$ cat config.mk
export PLATFORM = ihp-sg13g2
export DESIGN_NAME = vga_timing_480p
export DESIGN_NICKNAME = d
export VERILOG_FILES = /design/src/rtl/vga_pkg.sv /design/src/rtl/vga_axis_counter.sv /design/src/rtl/vga_timing_480p.sv
export SDC_FILE = /design/constraint.sdc
export NUM_CORES = 1
export LEC_CHECK = 0
export ABC_AREA = 0
export BUFFER_PORTS_ARGS = -buffer_cell sg13g2_buf_2
export CAP_MARGIN = 20
export CORE_ASPECT_RATIO = 1.2
export CORE_UTILIZATION = 55
export DETAILED_ROUTE_END_ITERATION = 6
export GPL_ROUTABILITY_DRIVEN = 0
export PLACE_DENSITY = 0.76
export SLEW_MARGIN = 20
export SYNTH_ARGS = -nofsm -noshare
export SYNTH_HDL_FRONTEND = slang
export SYNTH_SLANG_ARGS = --single-unit
$ cat constraint.sdc
create_clock -name clk_pix -period 3 [get_ports clk_pix]
set_clock_uncertainty 0.05 [all_clocks]
set_input_delay 0.45 -clock clk_pix [delete_from_list [all_inputs] [get_ports clk_pix]]
set_output_delay 0.45 -clock clk_pix [all_outputs]
set_load 0.02 [all_outputs]
$ cat src/rtl/vga_pkg.sv
// -----------------------------------------------------------------------------
// vga_pkg
// Shared types and constants for the 640x480 @ 60 Hz raster timing generator.
//   coord_t     : 10-bit raster coordinate (covers totals up to 1023)
//   phase_t     : per-axis timing phase (ACTIVE -> FRONT -> SYNC -> BACK)
//   *_480P      : default phase lengths for the 480p mode
//   sync_level  : maps "sync phase active" to the pin level for a polarity
// -----------------------------------------------------------------------------
package vga_pkg;

   typedef logic [9:0] coord_t;

   typedef enum logic [1:0] {
      ACTIVE = 2'd0,
      FRONT  = 2'd1,
      SYNC   = 2'd2,
      BACK   = 2'd3
   } phase_t;

   localparam int H_ACTIVE_480P = 640;
   localparam int H_FP_480P     = 16;
   localparam int H_SYNC_480P   = 96;
   localparam int H_BP_480P     = 48;

   localparam int V_ACTIVE_480P = 480;
   localparam int V_FP_480P     = 10;
   localparam int V_SYNC_480P   = 2;
   localparam int V_BP_480P     = 33;

   // Largest total a coord_t can count up to.
   localparam int COORD_MAX = 1023;

   // Pin level for a sync output: with negative polarity the pulse is a low.
   function automatic logic sync_level(input logic active, input logic neg);
      return active ^ neg;
   endfunction

endpackage

$ cat src/rtl/vga_axis_counter.sv
// -----------------------------------------------------------------------------
// vga_axis_counter
// One raster axis: a running position plus a four-phase FSM
// (ACTIVE -> FRONT -> SYNC -> BACK -> ACTIVE) with a phase-local counter.
// Position and phase describe the coordinate that will be presented next;
// the top module registers them into the visible outputs.
//   clk_pix    in  pixel clock
//   rst        in  synchronous active-high reset
//   step       in  advance by one position this cycle
//   len_active in  length of the active phase
//   len_front  in  length of the front porch
//   len_sync   in  length of the sync pulse
//   len_back   in  length of the back porch
//   pos        out running position, 0..total-1
//   phase      out current phase (phase_t encoding)
//   wrap       out high on the step that takes pos from total-1 back to 0
//   sync_act   out high while in the sync phase
// -----------------------------------------------------------------------------
module vga_axis_counter
   import vga_pkg::*;
(
   input  logic       clk_pix,
   input  logic       rst,
   input  logic       step,
   input  logic [9:0] len_active,
   input  logic [9:0] len_front,
   input  logic [9:0] len_sync,
   input  logic [9:0] len_back,
   output logic [9:0] pos,
   output logic [1:0] phase,
   output logic       wrap,
   output logic       sync_act
);

   phase_t phase_q;
   coord_t phase_cnt;
   coord_t phase_len;
   logic   phase_last;
   logic   at_end;

   // NOTE: every signal assigned in always_comb gets a value on every path
   // (here via the full enum case plus a default first); otherwise a latch
   // is inferred.
   always_comb begin
      phase_len = len_active;
      case (phase_q)
         ACTIVE: phase_len = len_active;
         FRONT:  phase_len = len_front;
         SYNC:   phase_len = len_sync;
         BACK:   phase_len = len_back;
      endcase
   end

   assign phase_last = (phase_cnt == phase_len - 10'd1);
   // Last position of the whole axis: final cycle of the back porch.
   assign at_end     = (phase_q == BACK) && phase_last;

   assign wrap     = step && at_end;
   assign sync_act = (phase_q == SYNC);
   assign phase    = phase_q;

   // NOTE: sequential state uses non-blocking assignments so every register
   // samples the pre-edge values, independent of statement order.
   always_ff @(posedge clk_pix) begin
      if (rst) begin
         phase_q   <= ACTIVE;
         phase_cnt <= '0;
         pos       <= '0;
      end else if (step) begin
         if (phase_last) begin
            phase_cnt <= '0;
            case (phase_q)
               ACTIVE: phase_q <= FRONT;
               FRONT:  phase_q <= SYNC;
               SYNC:   phase_q <= BACK;
               BACK:   phase_q <= ACTIVE;
            endcase
         end else begin
            phase_cnt <= phase_cnt + 10'd1;
         end
         pos <= at_end ? '0 : pos + 10'd1;
      end
   end

endmodule

$ cat src/rtl/vga_timing_480p.sv
// -----------------------------------------------------------------------------
// vga_timing_480p
// Raster timing generator, 640x480 @ 60 Hz by default (800 x 525 totals).
// Two vga_axis_counter instances track the next coordinate; a single output
// register stage presents that coordinate together with its sync, data-enable
// and strobe flags, so all outputs are registered and mutually aligned.
//   clk_pix in  25 MHz pixel clock
//   rst     in  synchronous active-high reset
//   en      in  advance enable (pixel-clock lock flag); 0 freezes everything
//   sx, sy  out presented coordinate
//   hsync   out horizontal sync, polarity per SYNC_NEG
//   vsync   out vertical sync, polarity per SYNC_NEG
//   de      out high inside the visible area
//   line    out one-cycle strobe on the first cycle sx = 0 is presented
//   frame   out one-cycle strobe on the first cycle (0,0) is presented
// -----------------------------------------------------------------------------
module vga_timing_480p
   import vga_pkg::*;
#(
   parameter int H_ACTIVE = H_ACTIVE_480P,
   parameter int H_FP     = H_FP_480P,
   parameter int H_SYNC   = H_SYNC_480P,
   parameter int H_BP     = H_BP_480P,
   parameter int V_ACTIVE = V_ACTIVE_480P,
   parameter int V_FP     = V_FP_480P,
   parameter int V_SYNC   = V_SYNC_480P,
   parameter int V_BP     = V_BP_480P,
   parameter bit SYNC_NEG = 1'b1
)
(
   input  logic       clk_pix,
   input  logic       rst,
   input  logic       en,
   output logic [9:0] sx,
   output logic [9:0] sy,
   output logic       hsync,
   output logic       vsync,
   output logic       de,
   output logic       line,
   output logic       frame
);

   localparam int H_TOTAL = H_ACTIVE + H_FP + H_SYNC + H_BP;
   localparam int V_TOTAL = V_ACTIVE + V_FP + V_SYNC + V_BP;

   if (H_TOTAL > COORD_MAX) begin : g_h_total_check
      $error("vga_timing_480p: H_TOTAL %0d does not fit in 10 bits", H_TOTAL);
   end
   if (V_TOTAL > COORD_MAX) begin : g_v_total_check
      $error("vga_timing_480p: V_TOTAL %0d does not fit in 10 bits", V_TOTAL);
   end

   logic [9:0] h_pos;
   logic [9:0] v_pos;
   logic [1:0] h_phase;
   logic [1:0] v_phase;
   logic       h_wrap;
   logic       h_sync_act;
   logic       v_sync_act;
   logic       unused_v_wrap;

   vga_axis_counter u_h_axis (
      .clk_pix    (clk_pix),
      .rst        (rst),
      .step       (en),
      .len_active (10'(H_ACTIVE)),
      .len_front  (10'(H_FP)),
      .len_sync   (10'(H_SYNC)),
      .len_back   (10'(H_BP)),
      .pos        (h_pos),
      .phase      (h_phase),
      .wrap       (h_wrap),
      .sync_act   (h_sync_act)
   );

   // The vertical axis moves one line each time the horizontal axis wraps.
   vga_axis_counter u_v_axis (
      .clk_pix    (clk_pix),
      .rst        (rst),
      .step       (h_wrap),
      .len_active (10'(V_ACTIVE)),
      .len_front  (10'(V_FP)),
      .len_sync   (10'(V_SYNC)),
      .len_back   (10'(V_BP)),
      .pos        (v_pos),
      .phase      (v_phase),
      .wrap       (unused_v_wrap),
      .sync_act   (v_sync_act)
   );

   // Output stage: load the counters' coordinate on each enabled edge. The
   // counters start at 0 after reset, so the first enabled edge presents
   // (0,0) with both strobes. While frozen, the strobes drop so each fires
   // only once per presented coordinate.
   always_ff @(posedge clk_pix) begin
      if (rst) begin
         sx    <= '0;
         sy    <= '0;
         de    <= 1'b0;
         line  <= 1'b0;
         frame <= 1'b0;
         hsync <= sync_level(1'b0, SYNC_NEG);
         vsync <= sync_level(1'b0, SYNC_NEG);
      end else if (en) begin
         sx    <= h_pos;
         sy    <= v_pos;
         de    <= (h_phase == ACTIVE) && (v_phase == ACTIVE);
         line  <= (h_pos == '0);
         frame <= (h_pos == '0) && (v_pos == '0);
         hsync <= sync_level(h_sync_act, SYNC_NEG);
         vsync <= sync_level(v_sync_act, SYNC_NEG);
      end else begin
         line  <= 1'b0;
         frame <= 1'b0;
      end
   end

endmodule

# [Word-level counts from Yosys, hierarchy flattened]
# Index checks and enable logic that the tools add are counted.
[op_classes] eq_ne=8 n_reduce_logical=12 muxes=8 bitwise=3 add_sub_neg=6
[ops] cell="$pmux 10 s4" n=2
[ops] cell="$add 10x1->10 const B" n=4
[ops] cell="$mux 10" n=4
[ops] cell="$eq 10x10->1" n=2
[ops] cell="$logic_not 10->1" n=2
[ops] cell="$sub 10x1->10 const B" n=2
[ops] cell="$pmux 2 s4" n=2
[ops] cell="$eq 2x2->1 const B" n=4
[ops] cell="$logic_and 1x1->1" n=5
[ops] cell="$eq 2x1->1 const B" n=2
[ops] cell="$logic_not 2->1" n=2
[ops] cell="$reduce_and 2->1" n=2
[ops] cell="$not 1->1" n=3
[ops] cell="$reduce_or 2->1" n=1
[totals] inputBits=3 elab_cells=50 ff_bits=69 output_inout_bits=25

# [Depth between registers and ports, before layout]
[depth] word_depth=7 ltp_mapped=7

# [Modules after synthesis]
# From an unflattened synthesis, not the netlist that was laid out.
[unflattened] cells_unflattened=456 hier_area_um2=7899.9
[modules_own_cells] mod="vga_axis_counter" instances=2 area_each_um2=2924.8 cells_each=170
[modules_own_cells] mod="vga_timing_480p" instances=1 area_each_um2=2050.3 cells_each=116

# [Worst setup path after synthesis]
# Ideal clock, no wire load.
[synth_timing] kind="in2reg" start="input port en" end="register u_v_axis.pos[0]" stages=5 required_time_ps=2817 setup_slack_ps=1536 n_path_buf=0 t_arrival_ps=1281 cell_sequence="and4_1 > nand2_2 > or4_1 > nor4_2 > nor3_1"
[synth_between] elab_chain_len=1
[synth_lines] item="start: declaration" line_no="vga_timing_480p.sv:33" rtl="input logic en,"
[synth_lines] item="$logic_and 1x1->1" line_no="vga_axis_counter.sv:58" rtl="assign wrap = step && at_end;"
[synth_lines] item="end signal: assignment" line_no="vga_axis_counter.sv:81" rtl="pos <= at_end ? '0 : pos + 10'd1;"
[synth_lines] item="end: declaration" line_no="vga_axis_counter.sv:29" rtl="output logic [9:0] pos,"
# No other way between the ends.
# A chain may end at the register's enable or synchronous reset.

# [Worst setup path after layout]
[layout_timing] start="register u_h_axis.phase_q[0] (netlist: u_h_axis.phase[0])" end="register u_v_axis.phase_cnt[9]"
[layout_between] elab_chain_len=6 word_cells_on_any_way=9
[layout_lines] item="start: declaration" line_no="vga_axis_counter.sv:35" rtl="phase_t phase_q;"
[layout_lines] item="start signal: assignment" line_no="vga_axis_counter.sv:66" rtl="phase_q <= ACTIVE;"
[layout_lines] item="start signal: assignment" line_no="vga_axis_counter.sv:73" rtl="ACTIVE: phase_q <= FRONT;"
[layout_lines] item="start signal: assignment" line_no="vga_axis_counter.sv:74" rtl="FRONT: phase_q <= SYNC;"
[layout_lines] item="$eq 2x2->1, or another cell as far along" line_no="vga_axis_counter.sv:46, vga_axis_counter.sv:56"
[layout_lines] item="$pmux 10 s4" line_no="vga_axis_counter.sv:46" rtl="case (phase_q)"
[layout_lines] item="$sub 10x1->10" line_no="vga_axis_counter.sv:54" rtl="assign phase_last = (phase_cnt == phase_len - 10'd1);"
[layout_lines] item="$eq 10x10->1" line_no="vga_axis_counter.sv:54"
[layout_lines] item="$logic_and 1x1->1 *" line_no="vga_axis_counter.sv:56" rtl="assign at_end = (phase_q == BACK) && phase_last;"
[layout_lines] item="$logic_and 1x1->1 *" line_no="vga_axis_counter.sv:58"
[layout_lines] item="end signal: assignment" line_no="vga_axis_counter.sv:79" rtl="phase_cnt <= phase_cnt + 10'd1;"
[layout_lines] item="end: declaration" line_no="vga_axis_counter.sv:36" rtl="coord_t phase_cnt;"
# Every way passes the cells marked *; elsewhere a longest branch is shown, timed or not. The select of a mux whose other input is x is not followed.

==> out/results.ini <==
[drt]
drc = 0
first_iter_violations = 150
num_vias = 2717
wl_per_cell_um = 19.6
drtPass1Iterations = 4
wl_um = 9630
ant_nets = 0
viasPerCell = 5.54

[yosys]
netlist_area_sq_um = 6280
post_synth.cell_area_avg_sq_um = 17.3
syn_inst = 363
ys_seq_elements = 69
synth.area.top_cells = dfrbpq_1, xnor2_1, nand2_1, nor3_1, a21oi_1
synth_top_area_cell = dfrbpq_1
ys_seq_area_frac = 0.538
yosys.cell_types.count = 31
yosys_warnings = 1
synth_top_area_share = 0.538

[worst_setup_path]
rr_worst_depth = 5
r2r-end = u_v_axis.phase_cnt[9]
worst-path-stages = 5
crit_type = reg2reg
cp.required_ps = 3160
cp_slowest_cell = nand4_1
reg2reg_from = u_h_axis.phase[0]
crit_start = u_h_axis.phase[0]
arrival_ps = 1760
crit_end = u_v_axis.phase_cnt[9]
critical_path.max_stage_delay_ps = 370
path_buf_inv = 0
critPathTopFamily = simple AND/OR/NAND/NOR gates
crit_path_start_kind = flip-flop
cp-end-kind = flip-flop
rrSetupSlack_ps = 1400
cp_max_fo = 8
cp_cell_sequence = nor2b_2, nand4_1, nor4_1, nand3_1, mux2_1

[placement]
port_buffers = 27
dp_slack_ps = 1340
placed_cell_area_sq_um = 7040
dp_hpwl_um = 7240
place_inst = 462

[global_route]
grt_max_degree = 17
grtUsageTotal = 0.0690
antenna_found_initial = 0
overflow = 0
grt_pass1_vias = 2711
grt_pass1_wl_um = 16000

[timing]
max_slew_margin = 0.850
rsz0062_at_grt = false
setup_viol = 0
drv_slew = 0
drv_fanout = 1
finalWorstSetupSlack_ps = 1400
whs_ps = 253
period_share = 0.533
hold_viol_final = 0
timing.fmax_ghz = 0.626
worst_slew_pin_slew_ps = 377
min_period_ps = 1600
fin_setup_tns_ps = 0

[power]
leakage_nw = 251
fin_total_pwr_mw = 1.98
ir_drop_v = 0.00493
power_density_nw_per_um2 = 264

[cells_and_area]
fillerInstances = 534
postLayoutCoreUtil = 0.681
area_growth_pct = 19.2
stdcell_count = 490
final_cell_mix = dfrbpq_1, tiehi, nand2_1
diodes = 0
drive_gt1_frac = 0.106
design_area_sq_um = 7490
layout.nets = 484

[clock_tree]
cts_root_buffer = buf_4
clock_sinks = 69
clockBufferDepth = 2
numCtsBuffers = 17
cts_hold_buf = 0
cts_setup_buffers = 0
clkTransAtPathRegs_ps = 30
clkLatencyLatePin_ps = 320
cts_max_level = 4
cts_tree = done
cts_resized = 0

[run_status]
outcome = finished, violations left
violations = fanout limit

[die]
std_cell_rows = 30
ios = 28
tap_cells = 0
coreArea_sq_um = 11000
start_util = 0.571
die_w_um = 133
die-height_um = 152
dieArea_sq_um = 20200

[job]
maxCapViolations = 0

[min_path]
hold_path_class = reg2reg

-- worst min-delay path by stage --
stage                      endpoint  slack [ps]  cells past startpoint       startpoint
floorplan                     sy[9]         250                      2  u_v_axis.pos[9]
global placement              sx[6]         240                      2            sx[6]
detailed placement            sy[8]         250                      2            sy[8]
CTS                           sx[6]         260                      2            sx[6]
global route        u_v_axis.pos[2]         270                      2              rst
finish                        sx[1]         250                      2            sx[1]
-- metal layers --
layer   GRT usage  vias to the layer above  wire length [um]
Metal1          -                     1486                 -
Metal2      0.187                     1181              5600
Metal3     0.0995                       50              3800
Metal4          0                        0               224
Metal5          0                        -                 0
-- state kept, by name, indices dropped and copies added (netlist names) --
signal,flops
de,1
sy,10
u_v_axis.phase_cnt,10
u_h_axis.pos,10
u_v_axis.phase,2
line,1
hsync,1
u_h_axis.phase,2
frame,1
vsync,1
sx,10
u_h_axis.phase_cnt,10
u_v_axis.pos,10
-- cell families after synthesis --
kind of cell,count (synthesis),share of synthesized area
simple gates,192,0.282
flops,69,0.538
xor+xnor,38,0.0878
compound gates,33,0.0482
buf+inv,25,0.0283
mux,5,0.0144
other cells,1,0.00116
-- cell usage after synthesis, drive strengths merged --
cell / n
tiehi: 1
xnor2: 22
or2: 2
mux2: 5
nand2: 39
a22oi: 2
nor2: 29
and4: 5
nand3b: 2
o21ai: 5
nor4: 18
dfrbpq: 69
and2: 6
a21oi: 26
nor3: 30
inv: 8
nand3: 13
xor2: 16
and3: 1
or4: 3
nand2b: 21
nor2b: 12
buf: 17
nand4: 11
-- worst reg2reg max path: cells and delay by family, from the launching register on --
family,cells,stage delay [ps]
simple gates,4,1010
flops,1,270
mux,1,150
-- layout make-up --
class,count,area (sq um),area share
clock buffers,17,392,0.0523
clock inverters,11,59.9,0.00799
inverters,8,43.5,0.00581
multi-input cells,268,2720,0.363
flip-flops and latches,69,3380,0.451
tie cells,69,501,0.0669
repair buffers,48,397,0.0531
-- where the power goes --
| group | internal, mW | switching [mW] |
|---|---|---|
| registers | 1.25 | 0.00476 |
| logic | 0.0158 | 0.0326 |
| clock network | 0.412 | 0.261 |
Note: power is estimated with default switching activity, not from simulation.
